`src/rtl/edge_pkg.sv`:
```
// edge_pkg: shared types and constants for the edge-detector pipeline control.
//   ctrl_state_t : shift_path_ctrl FSM states
//   WORD_W       : image word width (4 pixels x 8 bits)
//   WIN_ROWS     : rows per Sobel window (one fetch lane per row)
//   WIN_COLS     : words per Sobel window row
package edge_pkg;

    localparam int WORD_W   = 32;
    localparam int WIN_ROWS = 3;
    localparam int WIN_COLS = 2;

    typedef enum logic [2:0] {
        IDLE,
        FETCH,
        FLUSH,
        WIN,
        DONE
    } ctrl_state_t;

endpackage

```
`src/rtl/shift_addr_gen.sv`:
```
// shift_addr_gen: row-band / column / lane counters and word address for the frame walk.
//   clk, rst       : clock, synchronous active-high reset
//   clear          : zero all counters (frame start)
//   step_lane      : next lane (row r+k+1) of the current column
//   step_col       : next column, lane 0
//   step_row       : next row band, column 0, lane 0
//   mem_addr       : (r+k)*IMG_W_WORDS + c
//   row, col       : current r, c
//   last_lane/col/row : k, c, r at their final values
module shift_addr_gen
    import edge_pkg::*;
#(
    parameter int IMG_W_WORDS = 80,
    parameter int IMG_H       = 240,
    parameter int ADDR_W      = 16
) (
    input  logic              clk,
    input  logic              rst,
    input  logic              clear,
    input  logic              step_lane,
    input  logic              step_col,
    input  logic              step_row,
    output logic [ADDR_W-1:0] mem_addr,
    output logic [15:0]       row,
    output logic [15:0]       col,
    output logic              last_lane,
    output logic              last_col,
    output logic              last_row
);

    localparam logic [ADDR_W-1:0] STRIDE   = ADDR_W'(IMG_W_WORDS);
    localparam logic [15:0]       LAST_COL = 16'(IMG_W_WORDS - 1);
    localparam logic [15:0]       LAST_ROW = 16'(IMG_H - WIN_ROWS);
    localparam logic [1:0]        LAST_K   = 2'(WIN_ROWS - 1);

    logic [15:0]       r_d, r_q, c_d, c_q;
    logic [1:0]        k_d, k_q;
    logic [ADDR_W-1:0] addr_d, addr_q;
    // base_q tracks r*IMG_W_WORDS so addresses are formed by addition only
    logic [ADDR_W-1:0] base_d, base_q;

    always_comb begin
        r_d    = r_q;
        c_d    = c_q;
        k_d    = k_q;
        addr_d = addr_q;
        base_d = base_q;
        if (clear) begin
            r_d    = '0;
            c_d    = '0;
            k_d    = '0;
            addr_d = '0;
            base_d = '0;
        end else if (step_row) begin
            r_d    = r_q + 16'd1;
            c_d    = '0;
            k_d    = '0;
            base_d = base_q + STRIDE;
            addr_d = base_q + STRIDE;
        end else if (step_col) begin
            c_d    = c_q + 16'd1;
            k_d    = '0;
            addr_d = base_q + ADDR_W'(c_q + 16'd1);
        end else if (step_lane) begin
            k_d    = k_q + 2'd1;
            addr_d = addr_q + STRIDE;
        end
    end

    always_ff @(posedge clk) begin
        if (rst) begin
            r_q    <= '0;
            c_q    <= '0;
            k_q    <= '0;
            addr_q <= '0;
            base_q <= '0;
        end else begin
            r_q    <= r_d;
            c_q    <= c_d;
            k_q    <= k_d;
            addr_q <= addr_d;
            base_q <= base_d;
        end
    end

    assign mem_addr  = addr_q;
    assign row       = r_q;
    assign col       = c_q;
    assign last_lane = k_q == LAST_K;
    assign last_col  = c_q == LAST_COL;
    assign last_row  = r_q == LAST_ROW;

endmodule

```
`src/rtl/shift_path_ctrl.sv`:
```
// shift_path_ctrl: sequences frame-memory reads into shift_data_path and flags complete 3x2 windows.
//   clk, rst              : clock, synchronous active-high reset
//   start / busy / done   : frame handshake (start sampled in IDLE, done one-cycle pulse)
//   mem_req/addr/ack/rdata: word read port, request held until ack
//   dp_write_en, dp_data  : datapath shift strobe and word, one cycle after each ack
//   win_valid, win_ack    : window handshake to the Sobel stage
//   win_row, win_col      : top row and right-hand word column of the current window
module shift_path_ctrl
    import edge_pkg::*;
#(
    parameter int IMG_W_WORDS = 80,
    parameter int IMG_H       = 240,
    parameter int ADDR_W      = 16
) (
    input  logic              clk,
    input  logic              rst,
    input  logic              start,
    output logic              busy,
    output logic              done,
    output logic              mem_req,
    output logic [ADDR_W-1:0] mem_addr,
    input  logic              mem_ack,
    input  logic [WORD_W-1:0] mem_rdata,
    output logic              dp_write_en,
    output logic [WORD_W-1:0] dp_data,
    output logic              win_valid,
    input  logic              win_ack,
    output logic [15:0]       win_row,
    output logic [15:0]       win_col
);

    if (IMG_W_WORDS < WIN_COLS) begin : g_bad_w
        $error("shift_path_ctrl: IMG_W_WORDS must be >= 2");
    end
    if (IMG_H < WIN_ROWS) begin : g_bad_h
        $error("shift_path_ctrl: IMG_H must be >= 3");
    end
    if (longint'(IMG_W_WORDS) * longint'(IMG_H) > (longint'(1) << ADDR_W)) begin : g_bad_a
        $error("shift_path_ctrl: frame does not fit in ADDR_W address bits");
    end

    ctrl_state_t       state_d, state_q;
    logic              dp_we_d, dp_we_q;
    logic [WORD_W-1:0] dp_data_d, dp_data_q;
    logic              clear, step_lane, step_col, step_row;
    logic              last_lane, last_col, last_row;
    logic [15:0]       row, col;

    shift_addr_gen #(
        .IMG_W_WORDS(IMG_W_WORDS),
        .IMG_H      (IMG_H),
        .ADDR_W     (ADDR_W)
    ) u_addr (
        .clk      (clk),
        .rst      (rst),
        .clear    (clear),
        .step_lane(step_lane),
        .step_col (step_col),
        .step_row (step_row),
        .mem_addr (mem_addr),
        .row      (row),
        .col      (col),
        .last_lane(last_lane),
        .last_col (last_col),
        .last_row (last_row)
    );

    always_comb begin
        state_d   = state_q;
        clear     = 1'b0;
        step_lane = 1'b0;
        step_col  = 1'b0;
        step_row  = 1'b0;
        dp_we_d   = 1'b0;
        dp_data_d = dp_data_q;
        unique case (state_q)
            IDLE: begin
                if (start) begin
                    clear   = 1'b1;
                    state_d = FETCH;
                end
            end
            FETCH: begin
                if (mem_ack) begin
                    dp_we_d   = 1'b1;
                    dp_data_d = mem_rdata;
                    if (last_lane) state_d = FLUSH;
                    else           step_lane = 1'b1;
                end
            end
            // The first column of a band only primes the datapath; no window yet.
            FLUSH: begin
                if (col == 16'd0) begin
                    step_col = 1'b1;
                    state_d  = FETCH;
                end else begin
                    state_d = WIN;
                end
            end
            WIN: begin
                if (win_ack) begin
                    if (!last_col) begin
                        step_col = 1'b1;
                        state_d  = FETCH;
                    end else if (!last_row) begin
                        step_row = 1'b1;
                        state_d  = FETCH;
                    end else begin
                        state_d = DONE;
                    end
                end
            end
            DONE:    state_d = IDLE;
            default: state_d = IDLE;
        endcase
    end

    always_ff @(posedge clk) begin
        if (rst) begin
            state_q   <= IDLE;
            dp_we_q   <= 1'b0;
            dp_data_q <= '0;
        end else begin
            state_q   <= state_d;
            dp_we_q   <= dp_we_d;
            dp_data_q <= dp_data_d;
        end
    end

    assign busy        = state_q != IDLE;
    assign done        = state_q == DONE;
    assign mem_req     = state_q == FETCH;
    assign win_valid   = state_q == WIN;
    assign dp_write_en = dp_we_q;
    assign dp_data     = dp_data_q;
    assign win_row     = row;
    assign win_col     = col;

endmodule

```
`config.mk`:
```
export PLATFORM = ihp-sg13g2
export DESIGN_NAME = shift_path_ctrl
export DESIGN_NICKNAME = d
export VERILOG_FILES = /design/src/rtl/edge_pkg.sv /design/src/rtl/shift_addr_gen.sv /design/src/rtl/shift_path_ctrl.sv
export SDC_FILE = /design/constraint.sdc
export NUM_CORES = 1
export LEC_CHECK = 0
export BUFFER_PORTS_ARGS = -buffer_cell sg13g2_buf_2
export CAP_MARGIN = 30
export CORE_UTILIZATION = 50
export CTS_CLUSTER_SIZE = 8
export DETAILED_ROUTE_END_ITERATION = 10
export HOLD_SLACK_MARGIN = 0.15
export PLACE_DENSITY = 0.73
export SLEW_MARGIN = 20
export SYNTH_ARGS = -nofsm -noshare
export SYNTH_HDL_FRONTEND = slang
export SYNTH_HIERARCHICAL = 1
export SYNTH_SLANG_ARGS = --single-unit
```
`constraint.sdc`:
```
create_clock -name clk -period 3.6 [get_ports clk]
set_input_delay 0.54 -clock clk [delete_from_list [all_inputs] [get_ports clk]]
set_output_delay 0.54 -clock clk [all_outputs]
set_load 0.03 [all_outputs]
```
# Word level (Yosys, flattened, before mapping)
# Cells that the tools add are included.
# op_classes
muxes	25
n_reduce_logical	10
eq_ne	11
add_sub_neg	6
bitwise	1
# ops
cell	count
$mux W16	3
$add A16 B1 Y16 const B	2
$add A16 B7 Y16 const B	2
$mux W3	6
$add A16 B16 Y16	1
$eq A16 B7 Y1 const B	1
$eq A16 B8 Y1 const B	1
$logic_not A16 Y1	1
$mux W1	13
$pmux W3 S4	1
$eq A3 B2 Y1 const B	2
$ne A2 B1 Y1 const B	3
$reduce_bool A3 Y1	2
$reduce_and A4 Y1	1
$reduce_or A2 Y1	2
$reduce_or A4 Y1	1
$eq A3 B1 Y1 const B	1
$eq A3 B3 Y1 const B	1
$logic_not A3 Y1	1
$reduce_or A3 Y1	1
$add A2 B1 Y2 const B	1
$eq A2 B2 Y1 const B	1
$mux W2	1
$ne A2 B2 Y1 const B	1
3 further kinds	3
# totals
ff_bits	102
out_inout_bits	85

# Longest topological paths before layout
# Gate-level depths: netlist of the first run.
# depth
depth_word	7
mapped_depth	17
depth_no_buf	14

# Cells and area by module
# Netlist of the first run, hierarchy kept.
# by_module_without_submodules
module	instances	cells_per_inst	seq_area_each_um2	area_each_um2
shift_addr_gen	1	572	3037.3	8106.5
shift_path_ctrl	1	179	1763.6	3389.3

# Worst setup path after synthesis of the first run
# No wires, ideal clock.
# synth_path
kind	register to register
startpoint	register u_addr.c_q[2] (netlist: u_addr/col[2])
endpoint	register u_addr.r_q[15] (netlist: u_addr/row[15])
n_path_buf	4
path_stages_with_launch	18
arrival_time_ns	2.315
required_ns	3.478
slack_ns	1.163
cell_sequence	dfrbpq_1 -> buf_1 -> and4_1 -> buf_1 -> and4_1 -> nand3_1 -> nor2_1 -> and3_1 -> buf_1 -> and4_1 -> buf_1 -> nand3_1 -> nor2_1 -> and2_1 -> and3_1 -> nand3_1 -> xor2_1 -> nor2_1
# synth_between
elab_chain_cells	4
# synth_rtl
element	line_no	rtl
start, declared	shift_addr_gen.sv:36	logic [15:0] r_d, r_q, c_d, c_q;
start signal, assigned	shift_addr_gen.sv:73	c_q <= '0;
start signal, assigned	shift_addr_gen.sv:79	c_q <= c_d;
$eq A16 B7 Y1	shift_addr_gen.sv:90	assign last_col = c_q == LAST_COL;
named net last_col	shift_path_ctrl.sv:46	logic last_lane, last_col, last_row;
$mux W1	shift_path_ctrl.sv:102	if (!last_col) begin
$mux W1	shift_path_ctrl.sv:101	if (win_ack) begin
$mux W1	shift_path_ctrl.sv:76	unique case (state_q)
named net step_row	shift_path_ctrl.sv:45	logic clear, step_lane, step_col, step_row;
end signal, assigned	shift_addr_gen.sv:78	r_q <= r_d;
end, declared	shift_addr_gen.sv:36	
# The timed path passes the listed nets, and every way through them passes these cells.
# A chain may end at the register's enable or synchronous reset.

# Worst setup path after layout of the first run
# Same ends and word-level chain as after synthesis.

==> out/results.txt, run 1 <==
The run gives 13000 sq um as the placed cell area. The total stage count of the critical path is 13. The count of antenna diodes in the layout is 0.

Via count: 5515. The tools report the synthesized instance count as 751. For the first-pass detailed-route iteration total, the log shows 4. The run gives 4 as the count of yosys warnings during synthesis.

In this run the core area contains 39 standard-cell rows. The detailed router finished its first iteration with 335 violations. The starting density of the core came out at 51.6%.

During placement, the flow inserted port buffers numbering 121. The run gives 2740 ps as the data arrival at the endpoint of the critical path. For this design, the CTS-stage hold fixing added 0 buffers. In the global route stage, overall resource usage came out at 8.51%. Buffers added to address setup during post-CTS repair amount to 0. The run finished, with violations left. The worst hold path was traced through 2 stages. The critical path's largest stage delay was 290 ps; the post-layout utilization of the core was 62.0%. The layout overhead on the synthesized area is 20.3%. The checks that failed: fanout limit. Traced cell by cell, the critical path runs through and4_1 -> and4_1 -> nand3_1 -> nor2_1 -> and3_1 -> and4_1 -> nand3_1 -> nor2_1 -> and2_1 -> and3_1 -> nand3_1 -> xor2_1 -> nor2_1. The worst-case IR drop observed on VDD is 0.00193 V.

After detailed routing, the wire length on Metal2 is 12300 microns. The worst reg2reg path depth was 13. In this run the worst path has a maximum fanout of 8. The total grt overflow was 0. After detailed routing, the number of remaining DRC violations is 0. The first global-routing pass estimated 34600 microns of wire. The critical path start-end classification is reg -> reg. The maximum number of pins on one net before global-route repair is 17.

The weighted congestion at the end of routability-driven global placement is 0.477, and the data required time at the worst endpoint is 3770 ps. The tools report the total number of H-tree levels as 4. The routed design has 22100 microns of wire. The post-route netlist has 20.8% of its cells at a drive strength greater than 1. Kind of cell with the highest combined delay on the critical path: simple AND/OR/NAND/NOR gates. The kind of end point of the critical path was a register. The post-synth design cell area is 11500 sq um. Summed over all failing endpoints, the final setup total negative slack is 0 ps.

Clock skew on the completed layout was measured at 3.55 ps. The slowest stage of the critical path is the and4_1 cell. The library cells used most frequently in the layout, excluding fill and tap cells, are 121 x buf_2, 98 x dfrbpq_1, 98 x tiehi, 94 x nor2_1, 82 x nand2_1. The tools report the number of routed nets with antenna violations as 0. The run gives 122 as the number of top-level design ports. The logs give 1 for the number of max-fanout violations in the final report and 17600 microns for the half-perimeter wire length after detailed placement. The worst-case headroom to the max-slew limit was 80.5%. Via-per-instance ratio: 5.55.

For this design the ratio of total power to cell area is 190 nW/um^2. The measured slew at the worst slew-check pin is 489 ps. Setup repair after global routing left no endpoint under its margin. The layout has 1197 filler cells. The clock-pin slew on the worst setup and hold paths came out at 30 ps.

For the number of global-route vias before repair, the log shows 5432. The clock tree root buffer cell was buf_8. Max-cap violations in this run came to 0. The critical path contains buffers and inverters numbering 0 combined. For the total of cells resized after clock tree synthesis, the log shows 0. Detailed-routed wire length on Metal4: 526 microns. The synthesized design contains 98 register bits.

For the worst-skew pair, the clock arrives at the later sink with an insertion delay of 300 ps. The flow inserted 0 tap cells. The logs give 36 for the number of distinct library cell variants in the gate-level netlist after synthesis and 0 for the hold violation total from the final report. The tools report the initial antenna violation count as 0.

The minimum clock period after layout is 2570 ps. The wire length per cell after detailed routing is 22.3 microns. In the finished design, the share of the clock period the worst path needs comes to 71.4%. The number of clock buffers added by TritonCTS is 17. The run gives 597 nW as the cell leakage power. The floorplan step set the die width to 187 microns.

Counting every sink on the clock net gives 98. The die outline height came out at 187 microns. The logs give 9320 microns for the amount of wire on Metal3 after detailed routing and 1018 for the count of nets after finishing. The library cell used most frequently in the layout, excluding fill and tap cells, is buf_2. TritonCTS built the clock tree. The number of slew-limit violations in the final report was 0. After synthesis, the mean cell area works out to 15.3 sq um.

Derived from the worst setup path, the maximum achievable clock frequency is 389 MHz. The proportion of synthesized chip area in sequential cells was 41.8%; the full die area was 34800 sq um. The worst setup path is launched from a register. Path class of the lowest-slack min-delay path: reg -> reg.

The post-route standard cell area excluding fillers was 13800 sq um. The clock passes through at most 2 buffers. For the area of the core, the log shows 22300 sq um.

The logs give 2.63 mW for the total power draw and 0 for the final count of negative-setup-slack endpoints.
-- sequential cells by signal, summed over array words and instances (netlist names) --
name and cells:
u_addr/col 16, u_addr/mem_addr 16, u_addr/row 16, dp_data 32
dp_write_en 1, u_addr/k_q 2, state_q 3, u_addr/base_q 12
-- final cells by class --
type                    instances  area [sq um]  share of cell area (%)
clock inverters                14          76.2                   0.551
inverters                      23           125                   0.905
multi-input cells             566          5860                    42.4
repair buffers                177          1500                    10.9
flip-flops and latches         98          4800                    34.7
clock buffers                  17           749                    5.42
tie cells                      98           711                    5.14
-- worst paths after layout --
| path | start | slack [ps] | to |
|---|---|---|---|
| setup / recovery | u_addr/col[2]$_SDFFE_PP0P_ | 1030 | u_addr/row[15]$_SDFFE_PP0P_ |
| hold / removal | dp_data[3]$_SDFFE_PP0P_ | 300 | dp_data[3]$_SDFFE_PP0P_ |
| setup reg to reg | u_addr/col[2]$_SDFFE_PP0P_ | 1030 | u_addr/row[15]$_SDFFE_PP0P_ |
| hold reg to reg | dp_data[3]$_SDFFE_PP0P_ | 300 | dp_data[3]$_SDFFE_PP0P_ |
-- Yosys cell counts --
cell type	count	area, sq um
dfrbpq_1	98	4800
nor2_1	94	682
nand2_1	82	595
xnor2_1	61	885
buf_1	40	290
o21ai_1	39	354
xor2_1	35	508
nand3_1	34	308
a21oi_2	31	450
nand2_2	31	337
a21oi_1	30	272
inv_1	23	125
nor3_1	20	181
a221oi_1	14	203
nand4_1	13	142
and2_1	11	99.8
nor4_1	11	120
nand2b_1	9	81.6
and3_1	8	102
buf_2	8	72.6
a21o_1	7	88.9
a22oi_1	7	75.9
and4_1	7	102
buf_4	5	72.6
nor2b_1	5	45.4
or2_1	5	45.4
buf_8	4	94.3
nor3_2	4	65.3
buf_16	3	136
mux2_1	3	54.4
nand3b_1	2	25.4
nor2b_2	2	25.4
tiehi	2	14.5
dlygate4sd1_1	1	14.5
dlygate4sd2_1	1	14.5
nor2_2	1	10.9
-- worst register-to-register path, delay by kind of cell, from the launching register on --
kind | cells | stage delay, ps
and+or+nand+nor | 12 | 2050
DFF | 1 | 280
xor gates and xnor gates | 1 | 120
-- report_power, final --
part | switching, mW | internal [mW] | total (mW)
logic | 0.0783 | 0.0380 | 0.116
registers | 0.00663 | 1.50 | 1.50
clock network | 0.335 | 0.677 | 1.01
-- through the flow --
step | setup WS (ps) | hold WS [ps] | cells
after CTS | 1040 | 304 | 993
after floorplan | 1160 | 303 | 847
after global placement | 1160 | 284 | 962
after global routing | 854 | 316 | 993
final | 1030 | 302 | 993
after detailed placement | 1050 | 295 | 962
-- kinds of logic after synthesis --
logic type      after synthesis  synth area share [%]
flops                        98                  41.8
simple gates                339                  25.8
other cells                   2                 0.126
compound gates              128                  12.6
buf+inv                      85                  7.13
mux                           3                 0.473
xor+xnor                     96                  12.1
-- layer usage --
layer / part of all wire, % / global-route usage, % / up-vias
Metal4: 2.4 / 0 / 0
Metal1: - / - / 2963
Metal2: 56 / 22.7 / 2440
Metal3: 42 / 12.5 / 112
Metal5: 0 / 0 / -
Note: power is estimated with default switching activity, not from simulation.
==> run 2: changes to the inputs <==
--- a/config.mk
+++ b/config.mk
@@ -5,13 +5,14 @@
 export SDC_FILE = /design/constraint.sdc
 export NUM_CORES = 1
 export LEC_CHECK = 0
+export ABC_AREA = 1
 export BUFFER_PORTS_ARGS = -buffer_cell sg13g2_buf_2
 export CAP_MARGIN = 30
 export CORE_UTILIZATION = 50
 export CTS_CLUSTER_SIZE = 8
 export DETAILED_ROUTE_END_ITERATION = 10
 export HOLD_SLACK_MARGIN = 0.15
-export PLACE_DENSITY = 0.73
+export PLACE_DENSITY = 0.75
 export SLEW_MARGIN = 20
 export SYNTH_ARGS = -nofsm -noshare
 export SYNTH_HDL_FRONTEND = slang
==> constraint.sdc (replaced) <==
create_clock -name clk -period 2.5 [get_ports clk]
set_input_delay 0.375 -clock clk [delete_from_list [all_inputs] [get_ports clk]]
set_output_delay 0.375 -clock clk [all_outputs]
set_load 0.03 [all_outputs]
==> run 2 against run 1 <==
  * First-iteration DRC count fell by 5.4%
  * Routed wire length fell by 6.6%
  * The run still ends with fanout limit unresolved
  * Sequential cell count did not move
  * Global-route usage rose by 0.63 points
  * Cell count fell by 0.40%
  * Final area fell by 8.2%
  * Combinational power rose to 2.6 times the previous value
  * Count of clock-buffer cells in the layout did not move
  * Sequential power rose by 48%
  * Non-clock buffer count fell by 4
  * Sequential share of layout area rose by 3.2 points
==> out/results.txt, run 2 <==
The layout overhead on the synthesized area is 28.3%. The slowest cell on the critical path is dfrbpq_2. The number of max-cap violations was 0 (unchanged); the area of the core was 19100 sq um (-14%). The run gives 1008 (-16%) as the number of fill cells. The TritonCTS sink count came out at 98 (unchanged). The critical path's largest stage delay came out at 210 ps (-80 ps). The top cell types in the final layout, fill and taps aside, are 132 x inv_1, 122 x buf_2, 98 x nor2_1, 98 x tiehi, 95 x dfrbpq_1.

The run gives 317 (-5.4%) as the violation count after the first detailed-routing iteration. The total global-route track usage is 9.14% (+0.63 points). The post-detailed-route DRC marker count is 0 (unchanged). The mean instance size in the synthesized netlist was 13.9 sq um (-9.4%); the minimum clock period after layout was 2310 ps (-255 ps). Number of instances in the placed design: 941 (-2.2%).

The clock tree root buffer cell is buf_8. The total number of H-tree levels is 4 (unchanged), and the combined area of the multi-input logic cells is 4190 sq um (-28%). The highest fanout seen on the critical path came out at 5 (-3). The tools report the number of max-fanout violations in the final report as 1 (unchanged). The tools report the first-pass detailed-route iteration total as 5 (+1). Yosys attributes the largest share of cell area to dfrbpq_1 49%, nor2_1 7.3%, a21oi_1 7.2%.

The measured slew at the worst slew-check pin was 330 ps (-159 ps); the full die area was 30900 sq um (-11%). The inserted tap cell count is 0 (unchanged). Tracing the worst setup path back leads to its startpoint at u_addr/col[1]$_SDFFE_PP0P_. The area share of the largest cell type after synthesis works out to 48.5% (+6.8 points).

Leaving out fill and tap cells, the most frequent cell in the layout is inv_1. The synthesized instance count is 713 (-5.1%), and the final setup skew is 10.1 ps (+6.57 ps). The run finished, with violations left.

Worst reg2reg path depth: 20 (+7). The run gives 86.8% (+6.3 points) as the worst-case headroom to the max-slew limit. The run gives 300 ps (about the same) as the clock latency on the worst-skew pair.

The share of the cycle needed by the critical path after routing works out to 92.6% (+21 points). The number of distinct library cell variants in the gate-level netlist after synthesis was 31 (-14%); the die outline height was 176 microns (-5.9%). The setup TNS is 0 ps (unchanged), and the clock-pin slew on the worst setup and hold paths is 30 ps (about the same). Cell area power density: 313 nW/um^2 (+64%). Number of CTS-inserted buffers: 17 (unchanged). The maximum clock rate came out at 432 MHz (+11%). The total grt overflow is 0 (unchanged). For the final count of negative-setup-slack endpoints, the log shows 0 (unchanged).

Termination of the worst setup path: u_addr/mem_addr[14]$_SDFFE_PP0P_. The count of nets after finishing was 1014 (-0.39%); the wire length per cell after detailed routing was 20.9 microns (-6.2%). The total buffers and inverters traversed by the critical path came out at 2 (+2).

Startpoint of the lowest-slack register-to-register path: u_addr/col[1]$_SDFFE_PP0P_. Hold violation total from the final report: 0 (unchanged). For the post-synth design cell area, the log shows 9890 sq um (-14%). By startpoint and endpoint, the worst setup path is classified as reg -> reg.

The half-perimeter wire length after detailed placement is 16500 microns (-6.1%). The startpoint kind of the worst setup timing path is a register. The number of buffers between clock root and the deepest sink is 2 (unchanged). The kind of cell with the highest combined delay on the critical path was simple AND/OR/NAND/NOR gates. TritonCTS built the clock tree.

The number of slew-limit violations in the final report is 0 (unchanged). Via count: 5192 (-5.9%). The largest voltage drop on the vdd net was 0.0154 V (+700%).

The x dimension of the die was 176 microns (-5.9%); the total stage count of the critical path was 20 (+7). The via-per-instance ratio is 5.25 (-5.5%). STA classifies the critical path endpoint as a register. The flip-flop count of the largest register, all copies and words added works out to 32 (unchanged).

Number of cells in the finished layout apart from fillers: 989 (-0.40%). For the maximum number of pins on one net before global-route repair, the log shows 17 (unchanged). The checks that failed: fanout limit.

The tools report the number of routed nets with antenna violations as 0 (unchanged). For the number of core rows, the log shows 36 (-7.7%). The number of synthesized register bits came out at 98 (unchanged).

The setup slack of the worst register-to-register path is 190 ps (-840 ps), and the data arrival at the endpoint of the critical path is 2470 ps (-270 ps). Starting density of the core: 51.9% (+0.29 points). Ranked by instance count, the synthesized netlist is headed by 119 x inv_1, 100 x nor2_1, 98 x dfrbpq_1, 80 x nand2_1, 78 x a21oi_1. The cell type with the highest aggregate area in the netlist was dfrbpq_1.

For the count of hold buffers inserted by post-cts repair, the log shows 0 (unchanged). In the post-synthesis netlist, the cell with the most instances is inv_1. The count of antenna diodes in the layout was 0 (unchanged); the number of global-route vias before repair was 5210 (-4.1%).

The worst hold path belongs to the class in -> reg. The logs give 20700 microns (-6.6%) for the total routed wirelength and 122 (unchanged) for the number of top-level design ports. Port buffer count: 121 (unchanged).

The logs give 460 nW (-23%) for the cell leakage power and 2660 ps (-1110 ps) for the data required time at the worst endpoint. Traced cell by cell, the critical path runs through nand2_2 -> nor3_2 -> nand3_1 -> buf_1 -> buf_1 -> xnor2_1 -> nor2_1 -> o21ai_1 -> nand2_2 -> nand3_1 -> nand2_1 -> nand2b_1 -> nand3_1 -> nand2_1 -> nand3_1 -> nand2_1 -> a21oi_1 -> o21ai_1 -> nand2_1 -> a21oi_1. The layout cell share with drive strength beyond 1 was 17.3% (-3.6 points). The capture point of the worst reg-to-reg path is u_addr/mem_addr[14]$_SDFFE_PP0P_.

The initial antenna violation count came out at 0 (unchanged). The tools report the area of all sequential standard cells as 4810 sq um (+0.11%). Most instantiated flip-flop cell in the synthesis netlist: dfrbpq_1.

The first-pass GRT wire length was 32400 microns (-6.2%). For the proportion of synthesized chip area in sequential cells, the log shows 48.5% (+6.8 points). Count of yosys warnings during synthesis: 4 (unchanged). Weighted congestion at the end of routability-driven global placement: 0.481 (+0.84%).
run 2: worst min path at each step:
stage                                   startpoint  slack (ps)                              to  cells after the start
finish                                         rst         230         state_q[1]$_SDFFE_PP0P_                      2
global route                                   rst         200         state_q[1]$_SDFFE_PP0P_                      2
CTS                                            rst         210          dp_write_en$_SDFF_PP0_                      2
detailed placement        dp_data[17]$_SDFFE_PP0P_         280        dp_data[17]$_SDFFE_PP0P_                      2
global placement          dp_data[14]$_SDFFE_PP0P_         270        dp_data[14]$_SDFFE_PP0P_                      2
floorplan           u_addr/base_q[11]$_SDFFE_PP0P_         280  u_addr/base_q[11]$_SDFFE_PP0P_                      2
run 2: cell type report:
class | instances | share of cell area (%)
tie | 98 | 5.60
inverter | 122 | 5.29
clock inverter | 14 | 0.601
timing repair buffer | 173 | 11.7
clock buffer | 17 | 5.91
sequential | 98 | 37.9
multi-input combinational | 467 | 33.0
run 2: logic make-up (layout without fill, tap and decap cells):
logic type	count (synthesis)	in the layout	share of synthesized area, %
flops	98	98	48.5
other cells	2	98	0.147
compound gates	162	162	15.4
simple gates	282	282	23.6
xor+xnor	23	23	3.37
buf+inv	146	326	9.02
run 2: timing repair:
item / CTS / global route
endpoints found under the setup margin: 0 / 4
resized for setup: 0 / 6
setup buffers: 0 / 17
run 2: where the power goes:
part	switching, mW	internal, mW
Combinational	0.204	0.0927
Sequential	0.0200	2.20
Clock	0.482	0.974
Total	0.706	3.26
run 2: metrics by stage:
| step | hold slack [ps] | area [sq um] | total power, mW | util, % | setup slack (ps) |
|---|---|---|---|---|---|
| 2_1_floorplan | 283 | 10600 | 2.42 | - | 334 |
| 3_3_place_gp | 275 | 11700 | 2.53 | 61.5 | 239 |
| 3_5_place_dp | 278 | 11700 | 2.53 | 61.5 | 137 |
| 4_1_cts | 211 | 12600 | 3.99 | 65.8 | 112 |
| 5_1_grt | 200 | 12700 | 4.10 | 66.5 | -16.0 |
| 6_report | 225 | 12700 | 3.97 | 66.5 | 186 |
run 2: per-layer routing:
metal | routed length (microns) | track usage [%] | vias up
Metal5 | 0 | 0 | -
Metal4 | 607 | 0 | 0
Metal3 | 9110 | 14.2 | 112
Metal2 | 11000 | 23.3 | 2280
Metal1 | - | - | 2800
==> run 3: changes to the inputs <==
--- a/config.mk
+++ b/config.mk
@@ -5,14 +5,14 @@
 export SDC_FILE = /design/constraint.sdc
 export NUM_CORES = 1
 export LEC_CHECK = 0
-export ABC_AREA = 1
+export ABC_AREA = 0
 export BUFFER_PORTS_ARGS = -buffer_cell sg13g2_buf_2
 export CAP_MARGIN = 30
 export CORE_UTILIZATION = 50
 export CTS_CLUSTER_SIZE = 8
 export DETAILED_ROUTE_END_ITERATION = 10
 export HOLD_SLACK_MARGIN = 0.15
-export PLACE_DENSITY = 0.75
+export PLACE_DENSITY = 0.73
 export SLEW_MARGIN = 20
 export SYNTH_ARGS = -nofsm -noshare
 export SYNTH_HDL_FRONTEND = slang
==> run 3 against run 2 <==
  * Clock power is essentially flat
  * Power shrank 4.3%
  * Largest cell class is now multi-input gates
  * The flow still finishes with violations (fanout limit)
  * Clock skew shrank 5.6 ps
  * Largest power group unchanged
==> out/results.txt, run 3 (synthesis gave the netlist of run 1 again) <==
TritonCTS built the clock tree. The number of buffers between clock root and the deepest sink was 2 (unchanged). For the setup slack at placement, the log shows 205 ps (+67.1 ps).

The tools report the count of nets after finishing as 1026 (+1.2%). Wire length per cell after detailed routing: 22.6 microns (+7.9%). The total number of H-tree levels is 4 (unchanged), and the share of the cycle needed by the critical path after routing is 94.0% (+1.5 points). The number of slew-limit violations in the final report is 0 (unchanged), and the Metal3 usage is 13.0% (-1.2 points). The critical path start-end classification was reg -> reg. The tools report the worst-case setup margin in the final layout as 149 ps (-37.0 ps). The tools report the data required time at the worst endpoint as 2670 ps (about the same). The root buffer cell chosen for the clock tree is buf_8.

The run gives 22.2% (-1.1 points) as the Metal2 layer usage reported by global route. The startpoint kind of the worst setup timing path was a register. For the cell-internal power, the log shows 3.18 mW (-2.5%). The tools report the full die area as 34800 sq um (+13%). The run gives 51.6% (-0.29 points) as the starting density of the core. The post-detailed-route DRC marker count came out at 0 (unchanged). The minimum clock period after layout was 2350 ps (+37.0 ps); the total power draw was 3.80 mW (-4.3%).

Slowest cell on the critical path: and4_2. The logs give 5530 (+6.5%) for the via count and 0.475 (-1.2%) for the weighted congestion at the end of routability-driven global placement. The tools report the inserted tap cell count as 0 (unchanged). The tools report the clock latency on the worst-skew pair as 300 ps (about the same). The flow ran to the end, but the final reports show violations. Number of routed nets with antenna violations: 0 (unchanged). The logs give 1 (unchanged) for the number of max-fanout violations in the final report and 5860 sq um (+40%) for the combined area of the multi-input logic cells. The die outline height is 187 microns (+6.2%). The post-layout utilization of the core came out at 62.3% (-4.2 points).

The cell area power density works out to 274 nW/um^2 (-13%). The total routed wirelength is 22600 microns (+9.2%). For the violation count after the first detailed-routing iteration, the log shows 336 (+6.0%). The port buffer count is 121 (unchanged).

The run gives 0 (unchanged) as the initial antenna violation count. The x dimension of the die was 187 microns (+6.2%). The logs give 38.6% (+1.9 points) for the relative contribution of the clock network to total power and 0% (unchanged) for the Metal4 global-route usage. The measured slew at the worst slew-check pin works out to 348 ps (+18.5 ps). The count of antenna diodes in the layout is 0 (unchanged). The run gives 5493 (+5.4%) as the number of global-route vias before repair. The first-pass detailed-route iteration total came out at 4 (-1). The number of fill cells was 1195 (+19%). The logs give 4800 sq um (-0.11%) for the area of all sequential standard cells and 86.1% (-0.74 points) for the worst-case headroom to the max-slew limit. The run gives 22300 sq um (+17%) as the area of the core.

Hold violation total from the final report: 0 (unchanged). The run gives 39 (+8.3%) as the number of core rows. The signal on the critical path passes through and4_2 -> and4_1 -> nand3_1 -> nor2_1 -> and3_1 -> and4_2 -> nand3_1 -> nor2_1 -> and2_1 -> and3_1 -> nand3_1 -> xor2_1 -> nor2_1. The tools report the number of top-level design ports as 122 (unchanged). In the layout the commonest cells are 121 x buf_2, 98 x dfrbpq_1, 98 x tiehi, 94 x nor2_1, 82 x nand2_1.

From synthesis to final layout, the design area changed by 20.8%. The setup TNS is 0 ps (unchanged). The run gives 18000 microns (+8.7%) as the half-perimeter wire length after detailed placement.

The tools report the kind of end point of the critical path as a register. The number of max-cap violations was 0 (unchanged); the number of CTS-inserted buffers was 17 (unchanged). Clock-pin slew on the worst setup and hold paths: 30 ps (about the same). The sequential group share of total power is 56.9% (+1.1 points).

The worst hold path belongs to the class in -> reg. The layout cell share with drive strength beyond 1 was 21.0% (+3.7 points); the maximum number of pins on one net before global-route repair was 17 (unchanged). The global routing stage identified its most utilized layer as Metal2. The total grt overflow came out at 0 (unchanged). The proportion of total power due to net switching is 16.2% (-1.6 points), and the first-pass GRT wire length is 34700 microns (+7.2%). The checks that failed: fanout limit. The data arrival at the endpoint of the critical path is 2520 ps (+50 ps), and the switching power is 0.616 mW (-13%).

The critical path's largest stage delay was 250 ps (+40 ps). Power share of the combinational group: 4.5% (-3.0 points). The flip-flop count of the largest register, all copies and words added is 32 (unchanged). The total global-route track usage came out at 8.57% (-0.57 points). The largest voltage drop on the vdd net was 0.00407 V (-74%). The count of hold buffers inserted by post-cts repair was 0 (unchanged); the TritonCTS sink count was 98 (unchanged).

The leading cell type in the layout, fill and taps excluded was buf_2. The final setup skew came out at 4.56 ps (-5.56 ps). The via-per-instance ratio was 5.52 (+5.2%); the maximum clock rate was 425 MHz (-1.6%). The final count of negative-setup-slack endpoints is 0 (unchanged), and the highest fanout seen on the critical path is 6 (+1). The cell leakage power came out at 591 nW (+28%).
[run 3: changes by cell type in the layout (fill, tap and decap cells not counted), moves of 9 or more]
cell | before | now
nand2_2 | 9 | 31
xnor2_1 | 18 | 61
a21oi_1 | 78 | 30
nand4_1 | 2 | 13
a21oi_2 | 1 | 31
nand3_1 | 25 | 34
inv_1 | 132 | 36
xor2_1 | 5 | 35
o21ai_1 | 72 | 39
buf_1 | 50 | 64
[run 3: final timing paths]
kind	slack, ps	cells after the start	startpoint	to
setup / recovery	150	13	u_addr/col[1]$_SDFFE_PP0P_	u_addr/row[15]$_SDFFE_PP0P_
hold / removal	240	3	mem_rdata[1]	dp_data[1]$_SDFFE_PP0P_
setup reg to reg	150	13	u_addr/col[1]$_SDFFE_PP0P_	u_addr/row[15]$_SDFFE_PP0P_
hold reg to reg	310	2	u_addr/mem_addr[1]$_SDFFE_PP0P_	u_addr/mem_addr[1]$_SDFFE_PP0P_
[run 3: area by class of cell]
| class | count | share of cell area, % |
|---|---|---|
| multi-input cells | 566 | 42.2 |
| flip-flops and latches | 98 | 34.6 |
| repair buffers | 185 | 11.2 |
| clock buffers | 17 | 5.39 |
| tie cells | 98 | 5.12 |
| inverters | 23 | 0.914 |
| clock inverters | 14 | 0.549 |
[run 3: power groups by stage]
| stage | clock network (mW) | registers [mW] | logic, mW |
|---|---|---|---|
| final | 1.47 | 2.16 | 0.170 |
| after global routing | 1.55 | 2.16 | 0.187 |
| after CTS | 1.49 | 2.16 | 0.169 |
| after detailed placement | 0 | 2.18 | 0.168 |
| after global placement | 0 | 2.18 | 0.166 |
| after floorplan | 0 | 2.20 | 0.0956 |
[run 3: what timing repair did]
| action | 4_1_cts | 5_1_grt |
|---|---|---|
| setup buffers | 0 | 0 |
| gates resized for setup | 0 | 3 |
| setup endpoints to repair | 0 | 1 |
[run 3: per-layer routing]
| layer | share of wire, % | routed length, microns |
|---|---|---|
| Metal3 | 42 | 9550 |
| Metal4 | 2.4 | 553 |
| Metal2 | 55 | 12500 |
| Metal5 | 0 | 0 |
[run 3: worst max-delay path, delay by kind of cell (launching register included)]
family,cells,cell delay [ps]
xor gates and xnor gates,1,120
DFF,1,220
and+or+nand+nor,12,1870
[run 3: stage by stage]
step	instances	hold WS, ps	area [sq um]
global placement	970	288	13100
floorplan	847	303	12200
finish	1001	240	13900
CTS	1001	213	13900
global route	1001	211	13900
detailed placement	970	294	13100
